This design was run with modified .lib files in place of the original ASAP7 PDK's. Gate delays, capacitances and power were changed (see the excerpt below), so these are not the results of the original ASAP7. The PDK's .lef, .gds and wire RC files are unchanged.

## src/rtl/switch_in_port_if.sv

```systemverilog
// Bundle of the byte-stream input side, the committed-packet output side,
// the status counters and the FSM debug view of one switch input port.
interface switch_in_port_if #(
   parameter int DEST_W = 2
);
   logic [7:0]        data_in;
   logic              status_in;
   logic              busy;
   logic              out_valid;
   logic              out_ready;
   logic [7:0]        out_data;
   logic [DEST_W-1:0] out_dest;
   logic              out_sop;
   logic              out_eop;
   logic [7:0]        pkt_cnt;
   logic [7:0]        drop_cnt;
   logic [1:0]        fsm_state;

   // Output handshake: a byte moves on a rising edge where out_valid && out_ready;
   // while out_valid=1 and out_ready=0 every out_* field holds its value.
   modport slave (
      input  data_in, status_in, out_ready,
      output busy, out_valid, out_data, out_dest, out_sop, out_eop,
             pkt_cnt, drop_cnt, fsm_state
   );

   modport master (
      output data_in, status_in, out_ready,
      input  busy, out_valid, out_data, out_dest, out_sop, out_eop,
             pkt_cnt, drop_cnt, fsm_state
   );
endinterface

```

## src/rtl/switch_in_port.sv

```systemverilog
// Switch input port: parses header/length/payload bytes into a packet buffer
// and releases a packet to the output only once its last byte is written.
module switch_in_port #(
   parameter int DEPTH  = 16,
   parameter int DEST_W = 2
) (
   input logic            clk,
   input logic            rst,
   switch_in_port_if.slave sw
);
   localparam int AW = $clog2(DEPTH);
   localparam int PW = AW + 1;
   localparam int EW = DEST_W + 10;

   typedef enum logic [1:0] {
      IDLE    = 2'd0,
      LEN     = 2'd1,
      PAYLOAD = 2'd2,
      DROP    = 2'd3
   } state_t;

   state_t            state, state_nx;
   logic [EW-1:0]     mem [DEPTH];
   logic [PW-1:0]     wr_ptr, commit_ptr, rd_ptr;
   logic [PW-1:0]     occ;
   logic [8:0]        free_cnt;
   logic [DEST_W-1:0] dest_q;
   logic [7:0]        remaining;
   logic              first_q;
   logic              commit_pend;
   logic [7:0]        pkt_cnt_q, drop_cnt_q;
   logic [EW-1:0]     rd_entry;
   logic              rd_fire;

   logic load_dest, load_len, wr_en, rewind, drop_inc, dec_rem, finish_pkt;

   // Occupancy counts uncommitted bytes too, so a packet is only admitted if it fits.
   assign occ      = wr_ptr - rd_ptr;
   assign free_cnt = 9'(DEPTH) - 9'(occ);

   always_ff @(posedge clk) begin
      if (rst) state <= IDLE;
      else     state <= state_nx;
   end

   always_comb begin
      state_nx   = state;
      load_dest  = 1'b0;
      load_len   = 1'b0;
      wr_en      = 1'b0;
      rewind     = 1'b0;
      drop_inc   = 1'b0;
      dec_rem    = 1'b0;
      finish_pkt = 1'b0;
      case (state)
         IDLE: begin
            if (sw.status_in) begin
               load_dest = 1'b1;
               state_nx  = LEN;
            end
         end
         LEN: begin
            if (sw.status_in) begin
               load_dest = 1'b1;
               drop_inc  = 1'b1;
               state_nx  = LEN;
            end else if (sw.data_in == 8'd0 || {1'b0, sw.data_in} > free_cnt) begin
               load_len = 1'b1;
               drop_inc = 1'b1;
               state_nx = (sw.data_in == 8'd0) ? IDLE : DROP;
            end else begin
               load_len = 1'b1;
               state_nx = PAYLOAD;
            end
         end
         PAYLOAD: begin
            if (sw.status_in) begin
               load_dest = 1'b1;
               rewind    = 1'b1;
               drop_inc  = 1'b1;
               state_nx  = LEN;
            end else begin
               wr_en   = 1'b1;
               dec_rem = 1'b1;
               if (remaining == 8'd1) begin
                  finish_pkt = 1'b1;
                  state_nx   = IDLE;
               end
            end
         end
         DROP: begin
            if (sw.status_in) begin
               load_dest = 1'b1;
               state_nx  = LEN;
            end else begin
               dec_rem = 1'b1;
               if (remaining <= 8'd1) state_nx = IDLE;
            end
         end
         default: state_nx = IDLE;
      endcase
   end

   // Buffer storage carries no reset; stale entries are never visible past commit_ptr.
   always_ff @(posedge clk) begin
      if (wr_en)
         mem[wr_ptr[AW-1:0]] <= {first_q, (remaining == 8'd1), dest_q, sw.data_in};
   end

   always_ff @(posedge clk) begin
      if (rst) begin
         wr_ptr      <= '0;
         commit_ptr  <= '0;
         rd_ptr      <= '0;
         dest_q      <= '0;
         remaining   <= '0;
         first_q     <= 1'b0;
         commit_pend <= 1'b0;
         pkt_cnt_q   <= '0;
         drop_cnt_q  <= '0;
      end else begin
         if (load_dest) dest_q <= sw.data_in[DEST_W-1:0];
         if (load_len) begin
            remaining <= sw.data_in;
            first_q   <= 1'b1;
         end else if (dec_rem) begin
            remaining <= remaining - 8'd1;
         end
         if (wr_en) begin
            wr_ptr  <= wr_ptr + 1'b1;
            first_q <= 1'b0;
         end
         if (rewind) wr_ptr <= commit_ptr;
         // Commit one edge after the last payload byte is written.
         commit_pend <= finish_pkt;
         if (commit_pend) begin
            commit_ptr <= wr_ptr;
            if (pkt_cnt_q != 8'hFF) pkt_cnt_q <= pkt_cnt_q + 8'd1;
         end
         if (drop_inc && drop_cnt_q != 8'hFF) drop_cnt_q <= drop_cnt_q + 8'd1;
         if (rd_fire) rd_ptr <= rd_ptr + 1'b1;
      end
   end

   assign rd_entry     = mem[rd_ptr[AW-1:0]];
   assign sw.out_valid = (rd_ptr != commit_ptr);
   assign rd_fire      = sw.out_valid && sw.out_ready;
   assign sw.out_sop   = rd_entry[EW-1];
   assign sw.out_eop   = rd_entry[EW-2];
   assign sw.out_dest  = rd_entry[DEST_W+7:8];
   assign sw.out_data  = rd_entry[7:0];
   assign sw.busy      = (wr_ptr[PW-1] != rd_ptr[PW-1]) &&
                         (wr_ptr[AW-1:0] == rd_ptr[AW-1:0]);
   assign sw.pkt_cnt   = pkt_cnt_q;
   assign sw.drop_cnt  = drop_cnt_q;
   assign sw.fsm_state = state;
endmodule

```

## src/flat_wrapper.sv

```systemverilog
// flat-port wrapper written by rule: the top's interface ports become plain ports
module switch_in_port_flat 
#(
   parameter int DEPTH  = 16,
   parameter int DEST_W = 2
)
  (clk, rst, sw_data_in, sw_status_in, sw_out_ready, sw_busy, sw_out_valid, sw_out_data, sw_out_dest, sw_out_sop, sw_out_eop, sw_pkt_cnt, sw_drop_cnt, sw_fsm_state);
  switch_in_port_if #(.DEST_W(DEST_W)) sw_i ();
  input logic clk;
  input logic rst;
  input wire logic [$bits(sw_i.data_in)-1:0] sw_data_in;
  input wire logic [$bits(sw_i.status_in)-1:0] sw_status_in;
  input wire logic [$bits(sw_i.out_ready)-1:0] sw_out_ready;
  output wire logic [$bits(sw_i.busy)-1:0] sw_busy;
  output wire logic [$bits(sw_i.out_valid)-1:0] sw_out_valid;
  output wire logic [$bits(sw_i.out_data)-1:0] sw_out_data;
  output wire logic [$bits(sw_i.out_dest)-1:0] sw_out_dest;
  output wire logic [$bits(sw_i.out_sop)-1:0] sw_out_sop;
  output wire logic [$bits(sw_i.out_eop)-1:0] sw_out_eop;
  output wire logic [$bits(sw_i.pkt_cnt)-1:0] sw_pkt_cnt;
  output wire logic [$bits(sw_i.drop_cnt)-1:0] sw_drop_cnt;
  output wire logic [$bits(sw_i.fsm_state)-1:0] sw_fsm_state;
  assign sw_i.data_in = sw_data_in;
  assign sw_i.status_in = sw_status_in;
  assign sw_i.out_ready = sw_out_ready;
  assign sw_busy = sw_i.busy;
  assign sw_out_valid = sw_i.out_valid;
  assign sw_out_data = sw_i.out_data;
  assign sw_out_dest = sw_i.out_dest;
  assign sw_out_sop = sw_i.out_sop;
  assign sw_out_eop = sw_i.out_eop;
  assign sw_pkt_cnt = sw_i.pkt_cnt;
  assign sw_drop_cnt = sw_i.drop_cnt;
  assign sw_fsm_state = sw_i.fsm_state;
  switch_in_port #(.DEPTH(DEPTH), .DEST_W(DEST_W)) u_core (.clk(clk), .rst(rst), .sw(sw_i));
endmodule
```

## config.mk

```make
export PLATFORM = asap7
export DESIGN_NAME = switch_in_port_flat
export DESIGN_NICKNAME = d
export VERILOG_FILES = /design/src/rtl/switch_in_port_if.sv /design/src/rtl/switch_in_port.sv /design/src/flat_wrapper.sv
export SDC_FILE = /design/constraint.sdc
export NUM_CORES = 1
export LEC_CHECK = 0
export ABC_AREA = 1
export BC_NLDM_LIB_FILES = /design/modified/asap7sc7p5t_AO_RVT_FF_nldm_211120.lib /design/modified/asap7sc7p5t_INVBUF_RVT_FF_nldm_220122.lib /design/modified/asap7sc7p5t_OA_RVT_FF_nldm_211120.lib /design/modified/asap7sc7p5t_SIMPLE_RVT_FF_nldm_211120.lib /design/modified/asap7sc7p5t_SEQ_RVT_FF_nldm_220123.lib
export BUFFER_PORTS_ARGS = -buffer_cell BUFx4_ASAP7_75t_R
export CAP_MARGIN = 20
export CORE_UTILIZATION = 44
export CORNER = BC
export CTS_CLUSTER_DIAMETER = 40
export CTS_CLUSTER_SIZE = 14
export DETAILED_ROUTE_END_ITERATION = 10
export PLACE_DENSITY = 0.63
export SLEW_MARGIN = 20
export SYNTH_ARGS = -nofsm -noshare
export SYNTH_HDL_FRONTEND = slang
export SYNTH_SLANG_ARGS = --single-unit
export TNS_END_PERCENT = 10
```

## constraint.sdc

```tcl
# times in ps, capacitances in fF
create_clock -name clk -period 300 [get_ports clk]
set_input_delay 30 -clock clk [delete_from_list [all_inputs] [get_ports clk]]
set_output_delay 30 -clock clk [all_outputs]
set_load 5 [all_outputs]
```

## asap7_excerpts/config.mk

```make
# From asap7/config.mk (excerpt)
# The design's config.mk overrides what is set with ?=.
export DONT_USE_CELLS          = *x1p*_ASAP7* *xp*_ASAP7*
export DONT_USE_CELLS          += SDF* ICG*
export IO_PLACER_H             ?= M4
export IO_PLACER_V             ?= M5
export PLACE_DENSITY ?= 0.60
export MIN_ROUTING_LAYER       ?= M2
export MIN_CLK_ROUTING_LAYER   ?= M4
export MAX_ROUTING_LAYER       ?= M7
```

## asap7_excerpts/tech.lef

```lef
# From asap7/lef/asap7_tech_1x_201209.lef (excerpt)
LAYER M1
  TYPE ROUTING ;
  DIRECTION VERTICAL ;
  PITCH 0.036 ;
  WIDTH 0.018 ;
END M1
LAYER M2
  TYPE ROUTING ;
  DIRECTION HORIZONTAL ;
  WIDTH 0.018 ;
  PITCH 0.045 0.036 ;
END M2
LAYER M3
  TYPE ROUTING ;
  DIRECTION VERTICAL ;
  PITCH 0.036 ;
  WIDTH 0.018 ;
END M3
LAYER M4
  TYPE ROUTING ;
  DIRECTION HORIZONTAL ;
  PITCH 0.048 ;
  WIDTH 0.024 ;
END M4
LAYER M5
  TYPE ROUTING ;
  DIRECTION VERTICAL ;
  PITCH 0.048 ;
  WIDTH 0.024 ;
END M5
LAYER M6
  TYPE ROUTING ;
  DIRECTION HORIZONTAL ;
  PITCH 0.064 ;
  WIDTH 0.032 ;
END M6
LAYER M7
  TYPE ROUTING ;
  DIRECTION VERTICAL ;
  PITCH 0.064 ;
  WIDTH 0.032 ;
  TYPE ROUTING ;
  DIRECTION VERTICAL ;
END M7
# From asap7/lef/asap7sc7p5t_28_R_1x_220121a.lef (excerpt)
SITE asap7sc7p5t
  CLASS CORE ;
  SIZE 0.054 BY 0.270 ;
END asap7sc7p5t
```

## asap7_excerpts/setRC.tcl

```tcl
# From asap7/setRC.tcl (excerpt)
# kohm/um and fF/um, for estimates until the routed wires are extracted.
set_layer_rc -layer M2 -resistance 4.62311E-02 -capacitance 1.84542E-01
set_layer_rc -layer M3 -resistance 3.63251E-02 -capacitance 1.53955E-01
set_layer_rc -layer M4 -resistance 2.03083E-02 -capacitance 1.89434E-01
set_layer_rc -layer M5 -resistance 1.93005E-02 -capacitance 1.71593E-01
set_layer_rc -layer M6 -resistance 1.18619E-02 -capacitance 1.76146E-01
set_layer_rc -layer M7 -resistance 1.25311E-02 -capacitance 1.47030E-01
set_wire_rc -signal -resistance 3.23151E-02 -capacitance 1.73323E-01
set_wire_rc -clock -resistance 5.13971E-02 -capacitance 1.44549E-01
```

## asap7_excerpts/modified/cells.lib

```liberty
/* Modified .lib (not the original ASAP7 values) */
/* Excerpt of the modified library that the flow read. It holds, for a selection of cell families,
   the type with the most instances after synthesis of run 1. It also covers part of the worst setup
   path after synthesis of run 1. Delay tables are given for some arcs of that path, cut to the rows
   and columns near its slews and loads. Of an arc's conditions, only those that set its delay on
   the path are kept. The other tables are samples, cut to their first index points. All files have
   the units and conditions of the first. Everything else is left out. */
/* /design/modified/asap7sc7p5t_AO_RVT_FF_nldm_211120.lib (modified) */
library (asap7sc7p5t_AO_RVT_FF_nldm_211120) {
  delay_model : table_lookup;
  capacitive_load_unit (1,ff);
  leakage_power_unit : "1pW";
  time_unit : "1ps";
  voltage_unit : "1V";
  nom_voltage : 0.77;
  lu_table_template (delay_template_7x7_x1) {
    variable_1 : input_net_transition;
    variable_2 : total_output_net_capacitance;
  }
  power_lut_template (power_template_7x7_x1) {
    variable_1 : input_transition_time;
    variable_2 : total_output_net_capacitance;
  }
  cell (AO21x1_ASAP7_75t_R) {
    area : 0.08748;
    leakage_power () {
      value : 68.0725;
    }
    pin (Y) {
      direction : output;
      function : "(A1 * A2) + (B)";
      internal_power () {
        related_pin : "B";
        when : "(!A1 * !A2)";
        rise_power (power_template_7x7_x1) {
          index_1 ("5, 10, 20");
          index_2 ("0.72, 1.44");
          values ( \
            "0.135774, 0.142161", \
            "0.129254, 0.13451", \
            "0.125437, 0.130202" \
          );
        }
      }
    }
    pin (A1) {
      direction : input;
      capacitance : 0.551807;
    }
    pin (A2) {
      direction : input;
      capacitance : 0.564414;
    }
    pin (B) {
      direction : input;
      capacitance : 0.564672;
    }
  }
  cell (AOI21x1_ASAP7_75t_R) {
    area : 0.11664;
    pin (Y) {
      direction : output;
      function : "(!A1 * !B) + (!A2 * !B)";
      timing () {
        related_pin : "A1";
        timing_sense : negative_unate;
        timing_type : combinational;
        cell_rise (delay_template_7x7_x1) {
          index_1 ("5, 10");
          index_2 ("2.88, 5.76");
          values ( \
            "9.44691, 14.9151", \
            "10.2827, 15.7826" \
          );
        }
      }
    }
    pin (A1) {
      direction : input;
      capacitance : 1.10341;
    }
    pin (A2) {
      direction : input;
      capacitance : 0.969895;
    }
    pin (B) {
      direction : input;
      capacitance : 1.10504;
    }
  }
}
/* /design/modified/asap7sc7p5t_INVBUF_RVT_FF_nldm_220122.lib (modified) */
library (asap7sc7p5t_INVBUF_RVT_FF_nldm_211120) {
  lu_table_template (delay_template_7x7_x1) {
    variable_1 : input_net_transition;
    variable_2 : total_output_net_capacitance;
  }
  cell (BUFx2_ASAP7_75t_R) {
    area : 0.0729;
    leakage_power () {
      value : 41.7497;
    }
    pin (Y) {
      direction : output;
      function : "A";
      timing () {
        related_pin : "A";
        timing_sense : positive_unate;
        timing_type : combinational;
        cell_rise (delay_template_7x7_x1) {
          index_1 ("5, 10");
          index_2 ("1.44, 2.88");
          values ( \
            "12.5763, 14.8429", \
            "14.0875, 16.3483" \
          );
        }
      }
    }
    pin (A) {
      direction : input;
      capacitance : 0.588583;
    }
  }
  cell (INVx1_ASAP7_75t_R) {
    area : 0.04374;
    leakage_power () {
      value : 27.0714;
    }
    pin (Y) {
      direction : output;
      function : "!A";
    }
    pin (A) {
      direction : input;
      capacitance : 0.622182;
    }
  }
  cell (INVx2_ASAP7_75t_R) {
    area : 0.05832;
    pin (Y) {
      direction : output;
      function : "!A";
      timing () {
        related_pin : "A";
        timing_sense : negative_unate;
        timing_type : combinational;
        cell_rise (delay_template_7x7_x1) {
          index_1 ("10, 20, 40, 80");
          index_2 ("2.88, 5.76, 11.52");
          values ( \
            "8.52927, 12.3304, 19.9639", \
            "11.2629, 15.8389, 23.4689", \
            "14.9511, 21.1601, 30.3434", \
            "20.1642, 28.4331, 40.8575" \
          );
        }
      }
    }
    pin (A) {
      direction : input;
      capacitance : 1.20161;
    }
  }
}
/* /design/modified/asap7sc7p5t_OA_RVT_FF_nldm_211120.lib (modified) */
library (asap7sc7p5t_OA_RVT_FF_nldm_211120) {
  lu_table_template (delay_template_7x7_x1) {
    variable_1 : input_net_transition;
    variable_2 : total_output_net_capacitance;
  }
  cell (OA21x2_ASAP7_75t_R) {
    area : 0.10206;
    leakage_power () {
      value : 58.0126;
    }
    pin (Y) {
      direction : output;
      function : "(A1 * B) + (A2 * B)";
    }
    pin (A1) {
      direction : input;
      capacitance : 0.661642;
    }
    pin (A2) {
      direction : input;
      capacitance : 0.693884;
    }
    pin (B) {
      direction : input;
      capacitance : 0.680863;
    }
  }
  cell (OAI21x1_ASAP7_75t_R) {
    area : 0.11664;
    pin (Y) {
      direction : output;
      function : "(!A1 * !A2) + (!B)";
      timing () {
        related_pin : "A2";
        timing_sense : negative_unate;
        timing_type : combinational;
        cell_fall (delay_template_7x7_x1) {
          index_1 ("5, 10");
          index_2 ("1.44, 2.88, 5.76");
          values ( \
            "6.55775, 9.0607, 14.0103", \
            "7.41568, 9.93188, 14.9031" \
          );
        }
      }
    }
    pin (A1) {
      direction : input;
      capacitance : 1.32595;
    }
    pin (A2) {
      direction : input;
      capacitance : 1.15444;
    }
    pin (B) {
      direction : input;
      capacitance : 1.47541;
    }
  }
}
/* /design/modified/asap7sc7p5t_SIMPLE_RVT_FF_nldm_211120.lib (modified) */
library (asap7sc7p5t_SIMPLE_RVT_FF_nldm_250407) {
  lu_table_template (delay_template_7x7) {
    variable_1 : input_net_transition;
    variable_2 : total_output_net_capacitance;
  }
  power_lut_template (power_template_7x7) {
    variable_1 : input_transition_time;
    variable_2 : total_output_net_capacitance;
  }
  cell (AND2x2_ASAP7_75t_R) {
    area : 0.08748;
    cell_leakage_power : 58.4893;
    leakage_power () {
      value : 58.4893;
    }
    pin (Y) {
      direction : output;
      function : "(A * B)";
      timing () {
        related_pin : "A";
        timing_sense : positive_unate;
        timing_type : combinational;
        cell_rise (delay_template_7x7) {
          index_1 ("5, 10, 20");
          index_2 ("1.44, 2.88, 5.76");
          values ( \
            "14.8064, 17.3417, 21.7151", \
            "15.7947, 18.3276, 22.6952", \
            "17.5584, 20.1048, 24.4853" \
          );
        }
      }
    }
    pin (A) {
      direction : input;
      capacitance : 0.508974;
    }
    pin (B) {
      direction : input;
      capacitance : 0.51931;
    }
  }
  cell (FAx1_ASAP7_75t_R) {
    area : 0.20412;
    cell_leakage_power : 97.4381;
    leakage_power () {
      value : 97.4381;
    }
    pin (CON) {
      direction : output;
      function : "(!A * !B) + (!A * !CI) + (!B * !CI)";
    }
    pin (SN) {
      direction : output;
      function : "(A * B * !CI) + (A * !B * CI) + (!A * B * CI) + (!A * !B * !CI)";
      timing () {
        related_pin : "CI";
        timing_sense : positive_unate;
        timing_type : combinational;
        when : "(A * !B)";
        cell_rise (delay_template_7x7) {
          index_1 ("20, 40");
          index_2 ("0.72, 1.44, 2.88");
          values ( \
            "24.3251, 31.8661, 46.5077", \
            "27.6995, 36.0151, 51.2819" \
          );
        }
      }
    }
    pin (A) {
      direction : input;
      capacitance : 2.59497;
    }
    pin (B) {
      direction : input;
      capacitance : 2.84731;
    }
    pin (CI) {
      direction : input;
      capacitance : 2.09714;
    }
  }
  cell (NAND2x1_ASAP7_75t_R) {
    area : 0.08748;
    cell_leakage_power : 48.9253;
    leakage_power () {
      value : 48.9253;
    }
    pin (Y) {
      direction : output;
      function : "(!A) + (!B)";
      timing () {
        related_pin : "B";
        timing_sense : negative_unate;
        timing_type : combinational;
        cell_fall (delay_template_7x7) {
          index_1 ("5, 10");
          index_2 ("0.72, 1.44, 2.88");
          values ( \
            "3.60653, 4.69284, 6.79242", \
            "4.41237, 5.71326, 7.85714" \
          );
        }
      }
    }
    pin (A) {
      direction : input;
      capacitance : 0.927923;
    }
    pin (B) {
      direction : input;
      capacitance : 0.929273;
    }
  }
  cell (NOR2x1_ASAP7_75t_R) {
    area : 0.08748;
    cell_leakage_power : 29.8174;
    leakage_power () {
      value : 29.8174;
    }
    pin (Y) {
      direction : output;
      function : "(!A * !B)";
      timing () {
        related_pin : "B";
        timing_sense : negative_unate;
        timing_type : combinational;
        cell_fall (delay_template_7x7) {
          index_1 ("5, 10, 20");
          index_2 ("1.44, 2.88");
          values ( \
            "4.40103, 6.41538", \
            "5.26195, 7.29594", \
            "6.62737, 9.05397" \
          );
        }
      }
      internal_power () {
        related_pin : "B";
        rise_power (power_template_7x7) {
          index_1 ("5, 10, 20");
          index_2 ("0.72, 1.44");
          values ( \
            "0.378805, 0.387559", \
            "0.369072, 0.376332", \
            "0.367352, 0.371036" \
          );
        }
      }
    }
    pin (A) {
      direction : input;
      capacitance : 1.1657;
    }
    pin (B) {
      direction : input;
      capacitance : 1.18148;
    }
  }
  cell (OR4x1_ASAP7_75t_R) {
    area : 0.10206;
    cell_leakage_power : 56.6808;
    leakage_power () {
      value : 56.6808;
    }
    pin (Y) {
      direction : output;
      function : "(A) + (B) + (C) + (D)";
      timing () {
        related_pin : "A";
        timing_sense : positive_unate;
        timing_type : combinational;
        cell_rise (delay_template_7x7) {
          index_1 ("5, 10, 20");
          index_2 ("0.72, 1.44");
          values ( \
            "6.94768, 8.38219", \
            "7.94038, 9.37662", \
            "9.30879, 10.7737" \
          );
        }
      }
    }
    pin (A) {
      direction : input;
      capacitance : 0.814593;
    }
    pin (B) {
      direction : input;
      capacitance : 0.76092;
    }
    pin (C) {
      direction : input;
      capacitance : 0.759294;
    }
    pin (D) {
      direction : input;
      capacitance : 0.781749;
    }
  }
  cell (XOR2x2_ASAP7_75t_R) {
    area : 0.16038;
    cell_leakage_power : 104.095;
    leakage_power () {
      value : 104.095;
    }
    pin (Y) {
      direction : output;
      function : "(A * !B) + (!A * B)";
      timing () {
        related_pin : "A";
        timing_sense : non_unate;
        timing_type : combinational;
        cell_rise (delay_template_7x7) {
          index_1 ("5, 10");
          index_2 ("1.44, 2.88, 5.76");
          values ( \
            "15.0214, 16.7025, 19.5644", \
            "15.9756, 17.6594, 20.5206" \
          );
        }
      }
    }
    pin (A) {
      direction : input;
      capacitance : 1.0257;
    }
    pin (B) {
      direction : input;
      capacitance : 1.11419;
    }
  }
}
/* /design/modified/asap7sc7p5t_SEQ_RVT_FF_nldm_220123.lib (modified) */
library (asap7sc7p5t_SEQ_RVT_FF_nldm_220123) {
  lu_table_template (delay_template_7x7) {
    variable_1 : input_net_transition;
    variable_2 : total_output_net_capacitance;
  }
  power_lut_template (passive_power_template_7x1) {
    variable_1 : input_transition_time;
  }
  cell (DFFHQNx1_ASAP7_75t_R) {
    area : 0.2916;
    leakage_power () {
      value : 106.996;
    }
    pin (QN) {
      direction : output;
      function : "IQN";
      timing () {
        related_pin : "CLK";
        timing_sense : non_unate;
        timing_type : rising_edge;
        cell_fall (delay_template_7x7) {
          index_1 ("5, 10, 20");
          index_2 ("2.88, 5.76, 11.52");
          values ( \
            "36.9933, 44.8787, 58.0308", \
            "38.3545, 46.2391, 59.378", \
            "40.7664, 48.6535, 61.8194" \
          );
        }
      }
    }
    pin (CLK) {
      direction : input;
      capacitance : 0.464589;
      internal_power () {
        when : "(!D * !QN)";
        fall_power (passive_power_template_7x1) {
          index_1 ("5, 10");
          values ( \
            "0.58395, 0.579237" \
          );
        }
      }
    }
    pin (D) {
      direction : input;
      capacitance : 0.553001;
    }
    ff (IQN,IQNN) {
      clocked_on : "CLK";
      next_state : "!D";
    }
  }
}
```

(results with the modified .lib)
# [Yosys cells after proc, flatten, opt, wreduce, memory -nomap -nowiden]
# Memory sizes are Yosys's and may differ from the RTL's. A register that Yosys moved wholly into a read port is not among the register bits.
# Cells that the tools add are included.
[classes] add_sub_neg=7 n_mul=0 n_div=0 n_lt_le_gt_ge=2 eq_ne=12 n_shift=0 n_mux=28 bitwise=1 n_reduce_logical=14
[op_table] cell="$add 8x1->8 const B" count=2
[op_table] cell="$mux 2" count=8
[op_table] cell="$mux 8" count=2
[op_table] cell="$ne 8x8->1 const B" count=2
[op_table] cell="$mux 1" count=12
[op_table] cell="$add 5x1->5 const B" count=2
[op_table] cell="$mux 5" count=2
[op_table] cell="$gt 8x9->1" count=1
[op_table] cell="$eq 8x1->1 const B" count=1
[op_table] cell="$le 8x1->1 const B" count=1
[op_table] cell="$logic_not 8->1" count=1
[op_table] cell="$mux 4" count=2
[op_table] cell="$pmux 2 s4" count=1
[op_table] cell="$sub 8x1->8 const B" count=1
[op_table] cell="$ne 3x2->1 const B" count=2
[op_table] cell="$sub 5x5->6 const A" count=1
[op_table] cell="$ne 5x5->1" count=1
[op_table] cell="$sub 5x5->5" count=1
[op_table] cell="$eq 2x2->1 const B" count=2
[op_table] cell="$eq 4x4->1" count=1
[op_table] cell="$reduce_bool 2->1" count=2
[op_table] cell="$reduce_or 2->1" count=2
[op_table] cell="$reduce_or 4->1" count=1
[op_table] cell="$logic_and 1x1->1" count=3
[op_table] cell="10 further kinds" count=10
[totals] register_bits=45 latchBits=0 ramBits=192 mem_bits_ro=0 input_bits=12 output_inout_bits=32 word_cells=75 n_memories=1
[memory_table] name="u_core.mem" words=16 width=12 read_ports=1 rd_ports_with_merged_regs=1 write_ports=1 line_no="switch_in_port.sv:23" source="logic [EW-1:0] mem [DEPTH];"

# [Longest topological paths before layout]
# Gate-level depths: netlist of run 1.
[depth] depth_word=8 mapped_depth=17 ltp_nobuf=16

# [Worst setup path after synthesis of run 1]
# Ideal clock, no wire load.
[synth_path] kind="register to register" start="register u_core.rd_ptr[0]" end="register u_core.drop_cnt_q[5] (netlist: u_core.sw.drop_cnt[5])" setup_ps=13.5 arrival_time_ps=203.2 setup_slack_ps=83.3 stages_incl_launch_ff=17 synth_period_minus_slack_ps=216.7 path_cell_list="DFFHQNx1 > INVx2 > NAND2x2 > AOI21x1 > FAx1 > INVx1 > AOI21x1 > NOR2x1 > NAND2x1 > NAND2x1 > NAND2x1 > NAND2x1 > NOR2x1 > OAI21x1 > AOI21x1 > NOR2x1 > NOR3x1"
[synth_via] elab_chain_len=8
[synth_rtl] element="from (decl)" line_no="switch_in_port.sv:24" source="logic [PW-1:0] wr_ptr, commit_ptr, rd_ptr;"
[synth_rtl] element="from (signal assigned)" line_no="switch_in_port.sv:141" source="if (rd_fire) rd_ptr <= rd_ptr + 1'b1;"
[synth_rtl] element="$sub 5x5->5" line_no="switch_in_port.sv:38" source="assign occ = wr_ptr - rd_ptr;"
[synth_rtl] element="$sub 5x5->6" line_no="switch_in_port.sv:39" source="assign free_cnt = 9'(DEPTH) - 9'(occ);"
[synth_rtl] element="$gt 8x9->1" line_no="switch_in_port.sv:67" source="end else if (sw.data_in == 8'd0 || {1'b0, sw.data_in} > free_cnt) begin"
[synth_rtl] element="$logic_or 1x1->1" line_no="switch_in_port.sv:67"
[synth_rtl] element="$mux 1" line_no="switch_in_port.sv:67"
[synth_rtl] element="$mux 1" line_no="switch_in_port.sv:63" source="if (sw.status_in) begin"
[synth_rtl] element="$pmux 1 s2" line_no="switch_in_port.sv:55" source="case (state)"
[synth_rtl] element="$logic_and 1x1->1" line_no="switch_in_port.sv:140" source="if (drop_inc && drop_cnt_q != 8'hFF) drop_cnt_q <= drop_cnt_q + 8'd1;"
[synth_rtl] element="to (signal assigned)" line_no="switch_in_port.sv:140"
[synth_rtl] element="to (decl)" line_no="switch_in_port.sv:31" source="logic [7:0] pkt_cnt_q, drop_cnt_q;"
# Every way passes these cells.
# A chain may end at the register's enable or synchronous reset.

# [Cells and area after synthesis of run 1, for the excerpt's cell types]
[synth_cell_usage] lib_cell="AO21x1" count=445 total_area_um2=38.929
[synth_cell_usage] lib_cell="NOR2x1" count=250 total_area_um2=21.870
[synth_cell_usage] lib_cell="DFFHQNx1" count=241 total_area_um2=70.276
[synth_cell_usage] lib_cell="BUFx2" count=73 total_area_um2=5.322
[synth_cell_usage] lib_cell="INVx1" count=55 total_area_um2=2.406
[synth_cell_usage] lib_cell="AND2x2" count=34 total_area_um2=2.974
[synth_cell_usage] lib_cell="NAND2x1" count=34 total_area_um2=2.974
[synth_cell_usage] lib_cell="AOI21x1" count=21 total_area_um2=2.449
[synth_cell_usage] lib_cell="OA21x2" count=21 total_area_um2=2.143
[synth_cell_usage] lib_cell="INVx2" count=12 total_area_um2=0.700
[synth_cell_usage] lib_cell="XOR2x2" count=11 total_area_um2=1.764
[synth_cell_usage] lib_cell="OAI21x1" count=9 total_area_um2=1.050
[synth_cell_usage] lib_cell="OR4x1" count=4 total_area_um2=0.408
[synth_cell_usage] lib_cell="FAx1" count=1 total_area_um2=0.204
[synth_cell_usage] lib_cell="other types (27)" count=138 total_area_um2=17.102
[synth_cell_usage] lib_cell="total" count=1349 total_area_um2=170.571

# [Cell delays on the worst setup path before layout of run 1]
# Ideal clock, no wire load.
[synth_path_start] kind="register to register" launch_clk_at_ps=0.0
[synth_arcs] lib_cell="DFFHQNx1" arc="CLK->QN" edge_in_out="rise->fall" in_slew_ps=0.0 fanout=4 load_cap_fF=4.20 cell_delay_ps=39.2
[synth_arcs] lib_cell="INVx2" arc="A->Y" edge_in_out="fall->rise" in_slew_ps=27.5 fanout=4 load_cap_fF=4.84 cell_delay_ps=16.2
[synth_arcs] lib_cell="NAND2x2" arc="B->Y" edge_in_out="rise->fall" in_slew_ps=20.4 fanout=1 load_cap_fF=1.10 cell_delay_ps=5.1
[synth_arcs] lib_cell="AOI21x1" arc="A1->Y" edge_in_out="fall->rise" in_slew_ps=6.3 fanout=2 load_cap_fF=4.48 cell_delay_ps=12.7
[synth_arcs] lib_cell="FAx1" arc="CI->SN" edge_in_out="rise->rise" in_slew_ps=22.9 fanout=2 load_cap_fF=2.02 cell_delay_ps=38.3
[synth_arcs] lib_cell="INVx1" arc="A->Y" edge_in_out="rise->fall" in_slew_ps=39.8 fanout=1 load_cap_fF=1.10 cell_delay_ps=11.3
[synth_arcs] lib_cell="AOI21x1" arc="B->Y" edge_in_out="fall->rise" in_slew_ps=14.1 fanout=1 load_cap_fF=1.13 cell_delay_ps=8.3
[synth_arcs] lib_cell="NOR2x1" arc="A->Y" edge_in_out="rise->fall" in_slew_ps=10.2 fanout=2 load_cap_fF=2.11 cell_delay_ps=6.9
[synth_arcs] lib_cell="NAND2x1" arc="B->Y" edge_in_out="fall->rise" in_slew_ps=8.8 fanout=1 load_cap_fF=0.93 cell_delay_ps=5.7
[synth_arcs] lib_cell="NAND2x1" arc="B->Y" edge_in_out="rise->fall" in_slew_ps=9.1 fanout=1 load_cap_fF=0.90 cell_delay_ps=4.6
[synth_arcs] lib_cell="NAND2x1" arc="A->Y" edge_in_out="fall->rise" in_slew_ps=5.6 fanout=1 load_cap_fF=0.93 cell_delay_ps=6.1
[synth_arcs] lib_cell="NAND2x1" arc="B->Y" edge_in_out="rise->fall" in_slew_ps=7.6 fanout=2 load_cap_fF=2.48 cell_delay_ps=6.8
[synth_arcs] lib_cell="NOR2x1" arc="A->Y" edge_in_out="fall->rise" in_slew_ps=10.0 fanout=1 load_cap_fF=1.15 cell_delay_ps=5.4
[synth_arcs] lib_cell="OAI21x1" arc="A2->Y" edge_in_out="rise->fall" in_slew_ps=6.6 fanout=6 load_cap_fF=5.39 cell_delay_ps=13.7
[synth_arcs] lib_cell="AOI21x1" arc="A2->Y" edge_in_out="fall->rise" in_slew_ps=24.2 fanout=2 load_cap_fF=2.58 cell_delay_ps=12.3
[synth_arcs] lib_cell="NOR2x1" arc="B->Y" edge_in_out="rise->fall" in_slew_ps=16.6 fanout=1 load_cap_fF=1.53 cell_delay_ps=6.3
[synth_arcs] lib_cell="NOR3x1" arc="A->Y" edge_in_out="fall->rise" in_slew_ps=10.9 fanout=1 load_cap_fF=0.55 cell_delay_ps=4.4
[synth_path_end] arrival_time_ps=203.2 t_required_ps=286.5 setup_slack_ps=83.3

(results with the modified .lib)
==> impl.org, run 1 <==
** Yosys
- The synthesized design devotes to its leading area cell type 41.2% of total area.
- The synthesized netlist devotes 28.2% of its cell area to compound gates.
- Post-synth design cell area :: about 170 um2
- Distinct cell type count after synthesis :: 41
- Post-synthesis adder-cell area fraction :: 0.120%
- Post-Synthesis Net Count :: 1362
- Post-synthesis sequential area ratio :: 41.2%
- Largest family of logic cells by synthesized area :: compound AO/OA/AOI/OAI gates
- After synthesis, the cell types taking the most area are DFFHQNx1 41%, AO21x1 23%, NOR2x1 13%.
- Area share of and/or/nand/nor cells after synthesis :: 21.6%
- Cells after synthesis :: 1349
- The synthesized netlist devotes around 1.9% of its cell area to XOR and XNOR gates.
- Count of yosys warnings during synthesis :: 1
- Synthesized area per cell :: 0.126 um2
- Cell type with the largest total area after synthesis :: DFFHQNx1
- Counting flops and latches in the post-synthesis netlist gives 241.

** Timing
- Final worst clock skew :: 4.54 ps
- Final setup violation count :: 0
- Setup repair after global routing left no endpoint under its margin.
- Highest achievable clock rate :: 3470 MHz
- Minimum period implied by the final worst setup slack :: 288 ps
- For the pin with the worst max-slew slack, the measured transition is 147 ps.
- Count of final hold-check violations :: 0
- Summed over all failing endpoints, the final setup total negative slack is 0 ps.
- Dividing the final minimum period by the clock period gives 96.1%.
- The final number of max-transition violations came to 0.
- Max-slew headroom :: 54.1%

** Worst setup path
- Critical Path Source Type :: register
- Required time worst endpoint :: approximately 270 ps
- Maximum cell stage delay along the critical path :: 42 ps
- Crit path max-delay cell type :: DFFHQNx2
- Ordered list of cells on the worst path :: BUFx6f > AO21x1 > AO21x1 > AO21x1 > AND2x2 > OAI22x1 > BUFx4
- The worst register-to-register path ends at u_core.sw.drop_cnt[5]$_SDFFE_PP0P_.
- In this design, the critical path's most frequently occurring cell is AO21x1.
- At the worst endpoint, the arrival time is 258 ps.
- Crit-path max FO :: 96
- The startpoint identified for the worst register-to-register timing path is u_core.rd_ptr[1]$_SDFFE_PP0P_.
- The setup path with the least slack is of type reg2out.
- STA classifies the critical path endpoint as an output port.
- Reg2Reg Setup Slack :: between 60 and 70 ps
- Counting cells, the worst reg-to-reg path comes to 15.

** Cells and area
- In the final layout, the share of cells above drive strength 1 is between 10% and 20%.
- Final Cell Area :: 177 um2
- The multi-input combinational cells in the finished layout cover a total of 88.3 um2.
- 0 antenna diodes ended up in the layout.
- Leaving out fill and tap cells, the most frequent cell in the layout is AO21x1.
- In the final design database the tool counted 1357 nets.
- The layout has a little under 2000 filler cells.
- Area growth from synthesis to final layout :: 3.94%
- Sequential cell area :: approximately 70 um2
- Commonest cells after routing, fill and taps aside :: 445 x AO21x1, 250 x NOR2x1, 240 x DFFHQNx1

** Clocking
- CTS Buf Count :: 21
- Count of H-tree levels built during CTS :: 1
- Number of sinks on the clock net :: 241
- TritonCTS built the clock tree.
- In this run the deepest clock path goes through 3 buffers.
- Clock-pin slew was measured on the worst setup and hold paths at 14 ps.
- In this run the clock root is driven by a BUFx4.
- Insertion delay of the later-clocked pin in the worst-skew pair :: a little under 70 ps

** Min path
- In this run the worst hold path is classified as in2reg.
- Hold Path Origin :: sw_data_in[6]
- The worst hold path terminates at u_core.mem[6][6]$_DFFE_PP_.
- The worst hold path was traced through 3 stages.

** Power and ir drop
- Sequential cells account for 48.3% of the total power.
- Combinational logic is responsible for 20.0% of the overall power.
- For this design the ratio of total power to cell area is 12500 nW/um2.
- Static Leak :: 0.0806 uW
- IR analysis of the VDD net gives a maximum drop of between 4 and 5 mV.
- Net switching is 27.9% of the power.
- Overall power consumption after layout is estimated at 2220 uW.
- P_sw :: 617 uW
- The internal portion of the total power is between 1500 and 2000 uW.
- Relative contribution of the clock network to total power :: 31.6%

** Detailed routing
- Detailed-route via count :: 11100
- After detailed routing, the wire length on M2 is 1540 um.
- Post-detailed-route via-to-cell ratio :: 7.47
- In the detailed route, the total length drawn on M4 is between 200 and 250 um.
- In the detailed route, the total length drawn on M3 is roughly 1700 um.
- Count of TritonRoute iterations in the first routing pass :: 4
- The detail route stage leaves a number of antenna-violating nets equal to 0.
- Count of routing violations after the opening detailed-route iteration :: 168
- Final Routed Wirelength :: roughly 3500 um
- Dividing the detail-routed wire length by the instance count gives 2.32 um.
- In the routed design, unresolved DRC markers number 0.

** Global routing
- Global-route wire length before repair :: 5330 um
- GR Util All Layers :: 8.64%
- The via count of the first global-routing pass was 10100.
- Overflow left after global routing :: 0
- Pin count of the biggest net entering global routing :: 97

** Floorplanning
- The region available for standard cell placement spans 382 um2.
- Total die area :: 470 um2
- 44 I/O pins were placed.
- Die Span X :: 21.7 um
- Std cell rows :: 72
- The initial utilization of the core area, before any placement, comes to 44.6%.
- Measured along the y axis, the die boundary spans 21.7 um.

** Placement
- Routability-driven placement finished with a final weighted congestion of 0.543.
- Summing all placed instances gives a cell area of 172 um2.
- Detail Placement HPWL :: 2100 um
- Port-buffer cells :: 43

** Status
- Status :: finished, final reports clean

** Flow run
- Across the run, the number of max-cap violations was 0.
==> synthesized netlist by cell type <==
| library cell | n |
|---|---|
| AND3x1 | 26 |
| AND2x4 | 12 |
| INVx4 | 1 |
| AO22x1 | 1 |
| AO221x1 | 1 |
| NOR3x1 | 9 |
| AND3x4 | 1 |
| NAND3x1 | 2 |
| BUFx5 | 1 |
| NOR2x2 | 8 |
| INVx5 | 1 |
| AOI21x1 | 21 |
| OA22x2 | 1 |
| AO32x1 | 2 |
| XOR2x2 | 11 |
| OR5x1 | 3 |
| INVx2 | 12 |
| OAI22x1 | 13 |
| INVx1 | 55 |
| NOR3x2 | 1 |
| XNOR2x2 | 8 |
| OR3x2 | 1 |
| NOR2x1 | 250 |
| OR2x2 | 4 |
| OR4x1 | 4 |
| OA21x2 | 21 |
| DFFHQNx1 | 241 |
| FAx1 | 1 |
| OAI21x1 | 9 |
| BUFx2 | 73 |
| BUFx4f | 9 |
| INVx3 | 1 |
| AO21x1 | 445 |
| OA211x2 | 8 |
| XOR2x1 | 1 |
| BUFx16f | 1 |
| NAND2x1 | 34 |
| AND2x2 | 34 |
| BUFx3 | 18 |
| BUFx6f | 2 |
| NAND2x2 | 2 |
==> worst max-delay path, delay by kind of cell, from the launching register on <==
kind / cells / cell delay, ps
buffers and inverters: 2 / 63
AO/OA/AOI/OAI: 4 / 51
flip-flops: 1 / 42
AND/OR/NAND/NOR: 1 / 16
==> final cells by class <==
type / instances / share of cell area, %
inverter: 70 / 1.92
multi-input combinational: 934 / 49.8
clock inverter: 2 / 0.222
timing repair buffer: 76 / 4.08
sequential: 241 / 39.6
clock buffer: 22 / 1.99
tap: 144 / 2.37
==> kinds of logic after synthesis <==
group,after synthesis
compound gates,522
simple gates,391
flops,241
buf+inv,174
xor+xnor,20
fa+ha+maj,1
==> how the worst max path moves through the flow <==
stage | start | endpoint | slack, ps | cells after the start
2_1_floorplan | u_core.rd_ptr[0]$_SDFFE_PP0P_ | u_core.sw.drop_cnt[5]$_SDFFE_PP0P_ | 83 | 16
3_3_place_gp | u_core.rd_ptr[1]$_SDFFE_PP0P_ | u_core.sw.drop_cnt[6]$_SDFFE_PP0P_ | 67 | 16
3_5_place_dp | u_core.rd_ptr[1]$_SDFFE_PP0P_ | u_core.sw.drop_cnt[6]$_SDFFE_PP0P_ | 63 | 16
4_1_cts | register | sw_out_eop | 3 | 8
5_1_grt | register | sw_out_eop | 0.9 | 7
6_report | register | sw_out_dest[0] | 12 | 7
==> registers in the layout (all words and copies together), names as in the netlist, named ones only <==
signal               count
u_core.sw.drop_cnt       8
u_core.rd_ptr            5
u_core.commit_ptr        5
u_core.mem             192
u_core.sw.pkt_cnt        8
u_core.sw.fsm_state      2
u_core.first_q           1
u_core.commit_pend       1
u_core.dest_q            2
u_core.wr_ptr            5
u_core.remaining         8
==> per-stage QoR <==
step                      utilization [%]  hold WS (ps)  setup WS (ps)  cells
final                                46.4          3.71           11.6   1489
after global routing                 46.4         0.182          0.883   1489
after CTS                            46.4        0.0387           2.92   1488
after detailed placement             45.0          37.1           63.0   1444
after global placement               45.0          37.0           66.8   1444
after floorplan                         -          36.1           83.3   1349
==> power groups by stage <==
stage | clock, uW | sequential, uW | combinational (uW)
after floorplan | 0 | 1100 | 354
after global placement | 0 | 1100 | 438
after detailed placement | 0 | 1100 | 439
after CTS | 712 | 1070 | 447
after global routing | 747 | 1070 | 463
final | 701 | 1070 | 443
==> timing repair <==
action	CTS	global route
endpoints found under the setup margin	4	9
gates cloned	0	0
setup buffers	0	0
resized for setup	1	1
hold buffers	20	1
endpoints found under the hold margin	157	1
==> layer usage <==
metal / global-route usage, % / part of all wire, % / up-vias
M6: 0 / 0 / 0
M3: 17.6 / 48 / 415
M1: - / - / 4466
M4: 1.43 / 6.3 / 42
M5: 1.15 / 1.5 / 0
M2: 21.7 / 44 / 6194
M7: 0 / 0 / -
Note: power is estimated with default switching activity, not from simulation.
==> run 2: changes to the inputs <==
--- a/config.mk
+++ b/config.mk
@@ -8,7 +8,6 @@
 export ABC_AREA = 1
 export BC_NLDM_LIB_FILES = /design/modified/asap7sc7p5t_AO_RVT_FF_nldm_211120.lib /design/modified/asap7sc7p5t_INVBUF_RVT_FF_nldm_220122.lib /design/modified/asap7sc7p5t_OA_RVT_FF_nldm_211120.lib /design/modified/asap7sc7p5t_SIMPLE_RVT_FF_nldm_211120.lib /design/modified/asap7sc7p5t_SEQ_RVT_FF_nldm_220123.lib
 export BUFFER_PORTS_ARGS = -buffer_cell BUFx4_ASAP7_75t_R
-export CAP_MARGIN = 20
 export CORE_UTILIZATION = 44
 export CORNER = BC
 export CTS_CLUSTER_DIAMETER = 40
==> constraint.sdc (replaced) <==
# times in ps, capacitances in fF
create_clock -name clk -period 344 [get_ports clk]
set_input_delay 34.4 -clock clk [delete_from_list [all_inputs] [get_ports clk]]
set_output_delay 34.4 -clock clk [all_outputs]
set_load 5 [all_outputs]
(results with the modified .lib)
==> impl.org, run 2 (synthesis gave the netlist of run 1 again) <==
** Worst setup path
- Cell seen most often among critical-path stages :: AO21x1
- The worst setup path is of the reg2out kind.
- Crit path max-delay cell type :: DFFHQNx2
- Grouping stages by cell kind, the critical path spends the most delay in buffers and inverters.
- Crit path capture type :: output port
- Data on the critical path is required at its endpoint by 310 ps.
- For this run, the slowest stage of the critical path takes 40 ps.
- Traced cell by cell, the critical path runs through INVx2 > BUFx6f > AO21x1 > AO21x1 > AND2x2 > AO21x1 > OAI22x1 > BUFx4.
- Crit-path max FO :: 51
- Sum of buffers and inverters on the critical path :: 3
- STA classifies the critical path startpoint as a register.
- STA puts the critical path data arrival time at 268 ps.

** Power and ir drop
- For this design the ratio of total power to cell area is 10900 nW/um2.
- Total power for the finished layout comes to 1930 uW.
- Across the VDD grid, the largest voltage drop is 4.20 mV.
- The analysis attributes to cell leakage a power of between 0.08 and 0.09 uW.

** Cells and area
- Most frequent standard cell in the layout excluding fill and tap cells :: AO21x1
- The register with the most flip-flops in the layout has 192 of them.
- Summing all flip-flop and latch instances after layout gives 70.3 um2.
- Summing all multi-input logic gate instances after layout gives between 80 and 90 um2.
- Leaving out fill and tap cells, the most frequent cells in the layout are 445 x AO21x1, 250 x NOR2x1, 240 x DFFHQNx1.
- Number of inserted filler cells in the final layout :: 1925
- Final cell count without fillers :: between 1000 and 1500
- At the end of the flow the core is filled with cells to a little under half.
- Area growth from synthesis to final layout :: 3.61%
- Final layout net count :: roughly 1400
- The repair_antennas step left the layout with diodes totalling 0.
- Cells with a size suffix above 1 make up 16.7% of the layout.

** Timing
- The final hold violation count came to 0.
- Number of slew-limit violations in the final report :: 0
- Setup violations remaining at the end of the flow were counted as 0.
- Max-slew headroom :: around 49%
- The routed design could run at a clock period as short as 302 ps.
- Least-Margin Pin Slew :: between 150 and 200 ps
- Final worst clock skew :: 4.53 ps
- Adding up every negative setup slack in the final design gives 0 ps.
- Period utilisation layout :: between 80 and 90%
- Setup repair after global routing left no endpoint under its margin.
- Highest achievable clock rate :: approximately 3300 MHz
- Slack of the critical path :: 41.9 ps

** Clocking
- After clock tree synthesis, the clock-pin slew on the worst setup and hold paths is 14 ps.
- Number of cells upsized or downsized after cts :: 0
- After clock tree synthesis, the setup repair step added 0 buffers.
- Number of sinks on the clock net :: approximately 240
- CTS Buf Count :: 21
- TritonCTS clock tree :: built
- CTS built an H-tree with a depth of 1.
- Insertion delay of the later-clocked pin in the worst-skew pair :: about 70 ps
- The tree is rooted in a BUFx4.
- Max Root-Sink Buffers :: 3

** Floorplanning
- The die covers 470 um2.
- I/O pins :: 44
- For this configuration, the core starts out at a cell density of 44.6%.
- Row generation in the floorplan step produced 72 rows.
- Measured along the y axis, the die boundary spans 21.7 um.
- The core region is 382 um2.
- The floorplan step set the die width to about 22 um.

** Placement
- Pre-CTS setup slack :: 105 ps
- Detail Placement HPWL :: 2130 um
- Counting tap cells, the placed design contains a total of 1442 instances.
- Placer congestion estimate :: 0.544
- Port buffering added 43 buffers.

** Global routing
- GR Util All Layers :: under 10%
- Global-route wire length before repair :: 5450 um
- The total overflow left after global routing is 0.
- Entering global routing, the biggest net connects 97 pins.
- The via count of the first global-routing pass was about 10000.

** Flow run
- Max cap viols :: 0

** Detailed routing
- The first detailed-routing pass ran for 3 iterations.
- The count of nets left with antenna violations once routing finished came out at 0.
- Detailed-route via count :: between 10000 and 15000
- Drt wl/cell :: ~2.4 um
- For this run, design rule violations remaining after detail routing come to 0.
- Post-detailed-route via-to-cell ratio :: 7.58
- After the first detailed-routing iteration, the DRC count stood at between 200 and 250.
- Wires add up to 3570 um.

** Min path
- The worst hold path belongs to the class in2reg.

** Status
- Status :: finished, final reports clean
run 2: cell types whose count changed in the layout (fill, tap and decap cells not counted), sizes merged:
cell | before | now
BUF | 98 | 92
run 2: per-layer routing:
metal	global-route usage, %	up-vias	wire length, um
M6	0	0	0
M5	1.30	0	64
M2	22.1	6228	1530
M1	-	4453	-
M4	1.79	49	258
M3	18.1	507	1710
M7	0	-	0
run 2: worst min-delay path, stage by stage:
cell     delay (ps)
BUFx2            10
BUFx4            22
OR5x1            13
AOI21x1           5
run 2: stage by stage:
step	cell area (um2)	hold WS, ps
final	177	4.28
after global routing	177	0.623
after CTS	177	0.0737
after detailed placement	172	37.1
after global placement	172	37.1
after floorplan	171	36.1
run 2: cell type report:
type,count,area share [%]
multi-input cells,934,49.9
flip-flops and latches,241,39.8
repair buffers,70,3.78
well taps,144,2.38
clock buffers,22,2.00
inverters,70,1.91
clock inverters,2,0.223
run 2: worst paths after layout:
path                                      start                                   to  slack (ps)  cells past startpoint
setup / recovery                       register                       sw_out_data[2]          42                      8
hold / removal                     sw_status_in  u_core.sw.fsm_state[0]$_SDFFE_PP0P_           4                      4
setup reg to reg  u_core.rd_ptr[1]$_SDFFE_PP0P_   u_core.sw.drop_cnt[4]$_SDFFE_PP0P_         109                     15
hold reg to reg      u_core.mem[3][7]$_DFFE_PP_           u_core.mem[3][7]$_DFFE_PP_          38                      2
run 2: where the power goes:
group          switching [uW]  total, uW  internal (uW)
registers                33.0        934            901
clock network             325        613            289
logic                     182        385            203
run 2: timing repair:
action,4_1_cts,5_1_grt
endpoints found under the setup margin,0,0
hold buffers,16,1
endpoints found under the hold margin,154,3
==> run 3: changes to the inputs <==
--- a/config.mk
+++ b/config.mk
@@ -8,12 +8,15 @@
 export ABC_AREA = 1
 export BC_NLDM_LIB_FILES = /design/modified/asap7sc7p5t_AO_RVT_FF_nldm_211120.lib /design/modified/asap7sc7p5t_INVBUF_RVT_FF_nldm_220122.lib /design/modified/asap7sc7p5t_OA_RVT_FF_nldm_211120.lib /design/modified/asap7sc7p5t_SIMPLE_RVT_FF_nldm_211120.lib /design/modified/asap7sc7p5t_SEQ_RVT_FF_nldm_220123.lib
 export BUFFER_PORTS_ARGS = -buffer_cell BUFx4_ASAP7_75t_R
+export CELL_PAD_IN_SITES_DETAIL_PLACEMENT = 1
+export CELL_PAD_IN_SITES_GLOBAL_PLACEMENT = 1
 export CORE_UTILIZATION = 44
 export CORNER = BC
+export CTS_BUF_LIST = BUFx4_ASAP7_75t_R
 export CTS_CLUSTER_DIAMETER = 40
 export CTS_CLUSTER_SIZE = 14
 export DETAILED_ROUTE_END_ITERATION = 10
-export PLACE_DENSITY = 0.63
+export PLACE_DENSITY = 0.75
 export SLEW_MARGIN = 20
 export SYNTH_ARGS = -nofsm -noshare
 export SYNTH_HDL_FRONTEND = slang
(results with the modified .lib)
==> impl.org, run 3 (synthesis gave the netlist of run 1 again) <==
** Status
- Status :: finished, final reports clean

** Clocking
- The clock net in this run drives a total of 241 sinks.
- CTS Buf Count :: 21
- Post-CTS clock slew at the launch and capture registers of the worst setup and hold paths :: 21 ps
- Max Root-Sink Buffers :: 3
- Clk Tree Root Cell :: BUFx4
- TritonCTS clock tree :: built
- Insertion delay of the later-clocked pin in the worst-skew pair :: 70 ps
- CTS built an H-tree with a depth of 1.

** Flow run
- Max cap viols :: 0

** Worst setup path
- Data on the critical path arrives at its endpoint at roughly 280 ps.
- STA classifies the critical path startpoint as a register.
- In this run the worst path has a maximum fanout of 55.
- STA puts the critical path data required time at around 310 ps.
- For the worst flop-to-flop path, the logic depth is 15.
- The worst setup path is of the reg2out kind.
- Crit path capture type :: output port

** Timing
- The clock period could shrink to 318 ps.
- Period utilisation layout :: slightly above 90%
- Highest achievable clock rate :: 3140 MHz
- The final number of max-transition violations was 0.
- Least-Margin Pin Slew :: approximately 180 ps
- Setup violations remaining at the end of the flow were counted as 0.
- Count of final hold-check violations :: 0
- Setup repair after global routing left no endpoint under its margin.
- After routing, the total negative slack on setup checks comes to 0 ps.
- The worst pin sits at a relative slew slack of 45.0%.
- Between clock sinks in the finished design, the worst skew comes to 5.10 ps.

** Cells and area
- Commonest cells after routing, fill and taps aside :: 445 x AO21x1, 250 x NOR2x1, 240 x DFFHQNx1
- The number of antenna diodes in the final layout is 0.
- Final Cell Area :: 175 um2
- Area growth from synthesis to final layout :: 2.58%
- For this run, the post-layout net count is 1346.
- Flip-flop count of the largest register, all copies and words added :: 192
- Most frequent standard cell in the layout excluding fill and tap cells :: AO21x1
- The post-route netlist has 16.3% of its cells at a drive strength greater than 1.

** Power and ir drop
- The worst-case IR drop observed on VDD is around 3.1 mV.
- Power density relative to cell area :: 10200 nW/um2
- Static Leak :: 0.0795 uW

** Detailed routing
- Drt wl/cell :: between 2 and 2.5 um
- Antenna-violating nets left :: 0
- The routed design has 3620 um of wire.
- After detailed routing, the number of vias per cell comes to 7.54.
- For this block, the initial DRC count from the detailed router was 177.
- Detailed-route via count :: 11100
- For this run, design rule violations remaining after detail routing come to 0.
- Count of TritonRoute iterations in the first routing pass :: 4

** Placement
- Buffers placed on the I/O ports in this run total 43.
- Placer congestion estimate :: roughly 0.56
- Detailed placement ended at an HPWL of 2310 um.
- Dpl cell area :: 171 um2

** Global routing
- GR Util All Layers :: 9.09%
- Overflow left after global routing :: 0
- Vias in the first global route :: 10600
- Global-route wire length before repair :: 5620 um
- Entering global routing, the biggest net connects a little under 100 pins.

** Floorplanning
- Total die area :: 470 um2
- The die is 21.7 um wide.
- In this run the core area contains roughly 70 standard-cell rows.
- Measured along the y axis, the die boundary spans about 22 um.
- Total core area :: 382 um2
- Initial core utilization :: 44.6%
- In this run the count of I/O pins placed on the die edge is 44.

** Min path
- The min-delay analysis places its worst path in the category in2reg.
- Along the worst hold path, the cell count comes to 3.
==> run 3: cell count changes in the layout (fill, tap and decap cells not counted), sizes merged <==
| cell | delta |
|---|---|
| INV | -1 |
| BUF | -5 |
==> run 3: metal layers <==
layer | share of wire (%) | GRT usage, % | routed length, um | vias up
M7 | 0 | 0 | 0 | -
M5 | 1.6 | 1.20 | 58 | 0
M6 | 0 | 0 | 0 | 0
M2 | 43 | 21.9 | 1560 | 6219
M4 | 6.0 | 1.46 | 217 | 49
M3 | 49 | 19.3 | 1790 | 422
M1 | - | - | - | 4442
==> run 3: timing repair <==
item / 4_1_cts / 5_1_grt
hold endpoints to repair: 152 / 0
gates resized for setup: 0 / 0
endpoints found under the setup margin: 0 / 0
setup buffers: 0 / 0
hold buffers: 14 / 0
==> run 3: path summary, 6_finish.rpt <==
kind | start | to | slack (ps)
worst max-delay path | register | sw_out_sop | 26
worst min-delay path | sw_data_in[6] | u_core.mem[4][6]$_DFFE_PP_ | 3
worst max register to register | u_core.rd_ptr[1]$_SDFFE_PP0P_ | u_core.sw.drop_cnt[5]$_SDFFE_PP0P_ | 109
worst min register to register | u_core.mem[7][4]$_DFFE_PP_ | u_core.mem[7][4]$_DFFE_PP_ | 38
==> run 3: worst max-delay path, stage by stage (launching register included) <==
cell and delay (ps):
DFFHQNx2 42, INVx2 23, BUFx6f 30, AO21x1 21
AO21x1 11, AND2x2 15, AO21x1 12, OAI22x1 8
BUFx4 25
==> run 3: power breakdown <==
group | switching, uW | internal (uW)
sequential | 33.6 | 895
clock | 313 | 170
combinational | 180 | 202
total | 526 | 1270
==> run 3: final cells by class <==
| class | count | area (um2) |
|---|---|---|
| multi-input combinational | 934 | 88.3 |
| sequential | 241 | 70.3 |
| clock buffer | 22 | 2.25 |
| timing repair buffer | 65 | 6.28 |
| fill | 2481 | 207 |
| clock inverter | 1 | 0.321 |
| tap | 144 | 4.20 |
| inverter | 70 | 3.38 |
==> run 3: through the flow <==
stage | hold WS [ps] | cells | power [uW] | worst slack [ps] | util, %
floorplan | 36.1 | 1349 | 1270 | 127 | -
global placement | 37.1 | 1440 | 1340 | 110 | 44.9
detailed placement | 37.1 | 1440 | 1340 | 108 | 44.9
CTS | 0.717 | 1477 | 1800 | 33.0 | 45.8
global route | 0.829 | 1477 | 1850 | 17.9 | 45.8
finish | 3.30 | 1477 | 1790 | 25.7 | 45.8
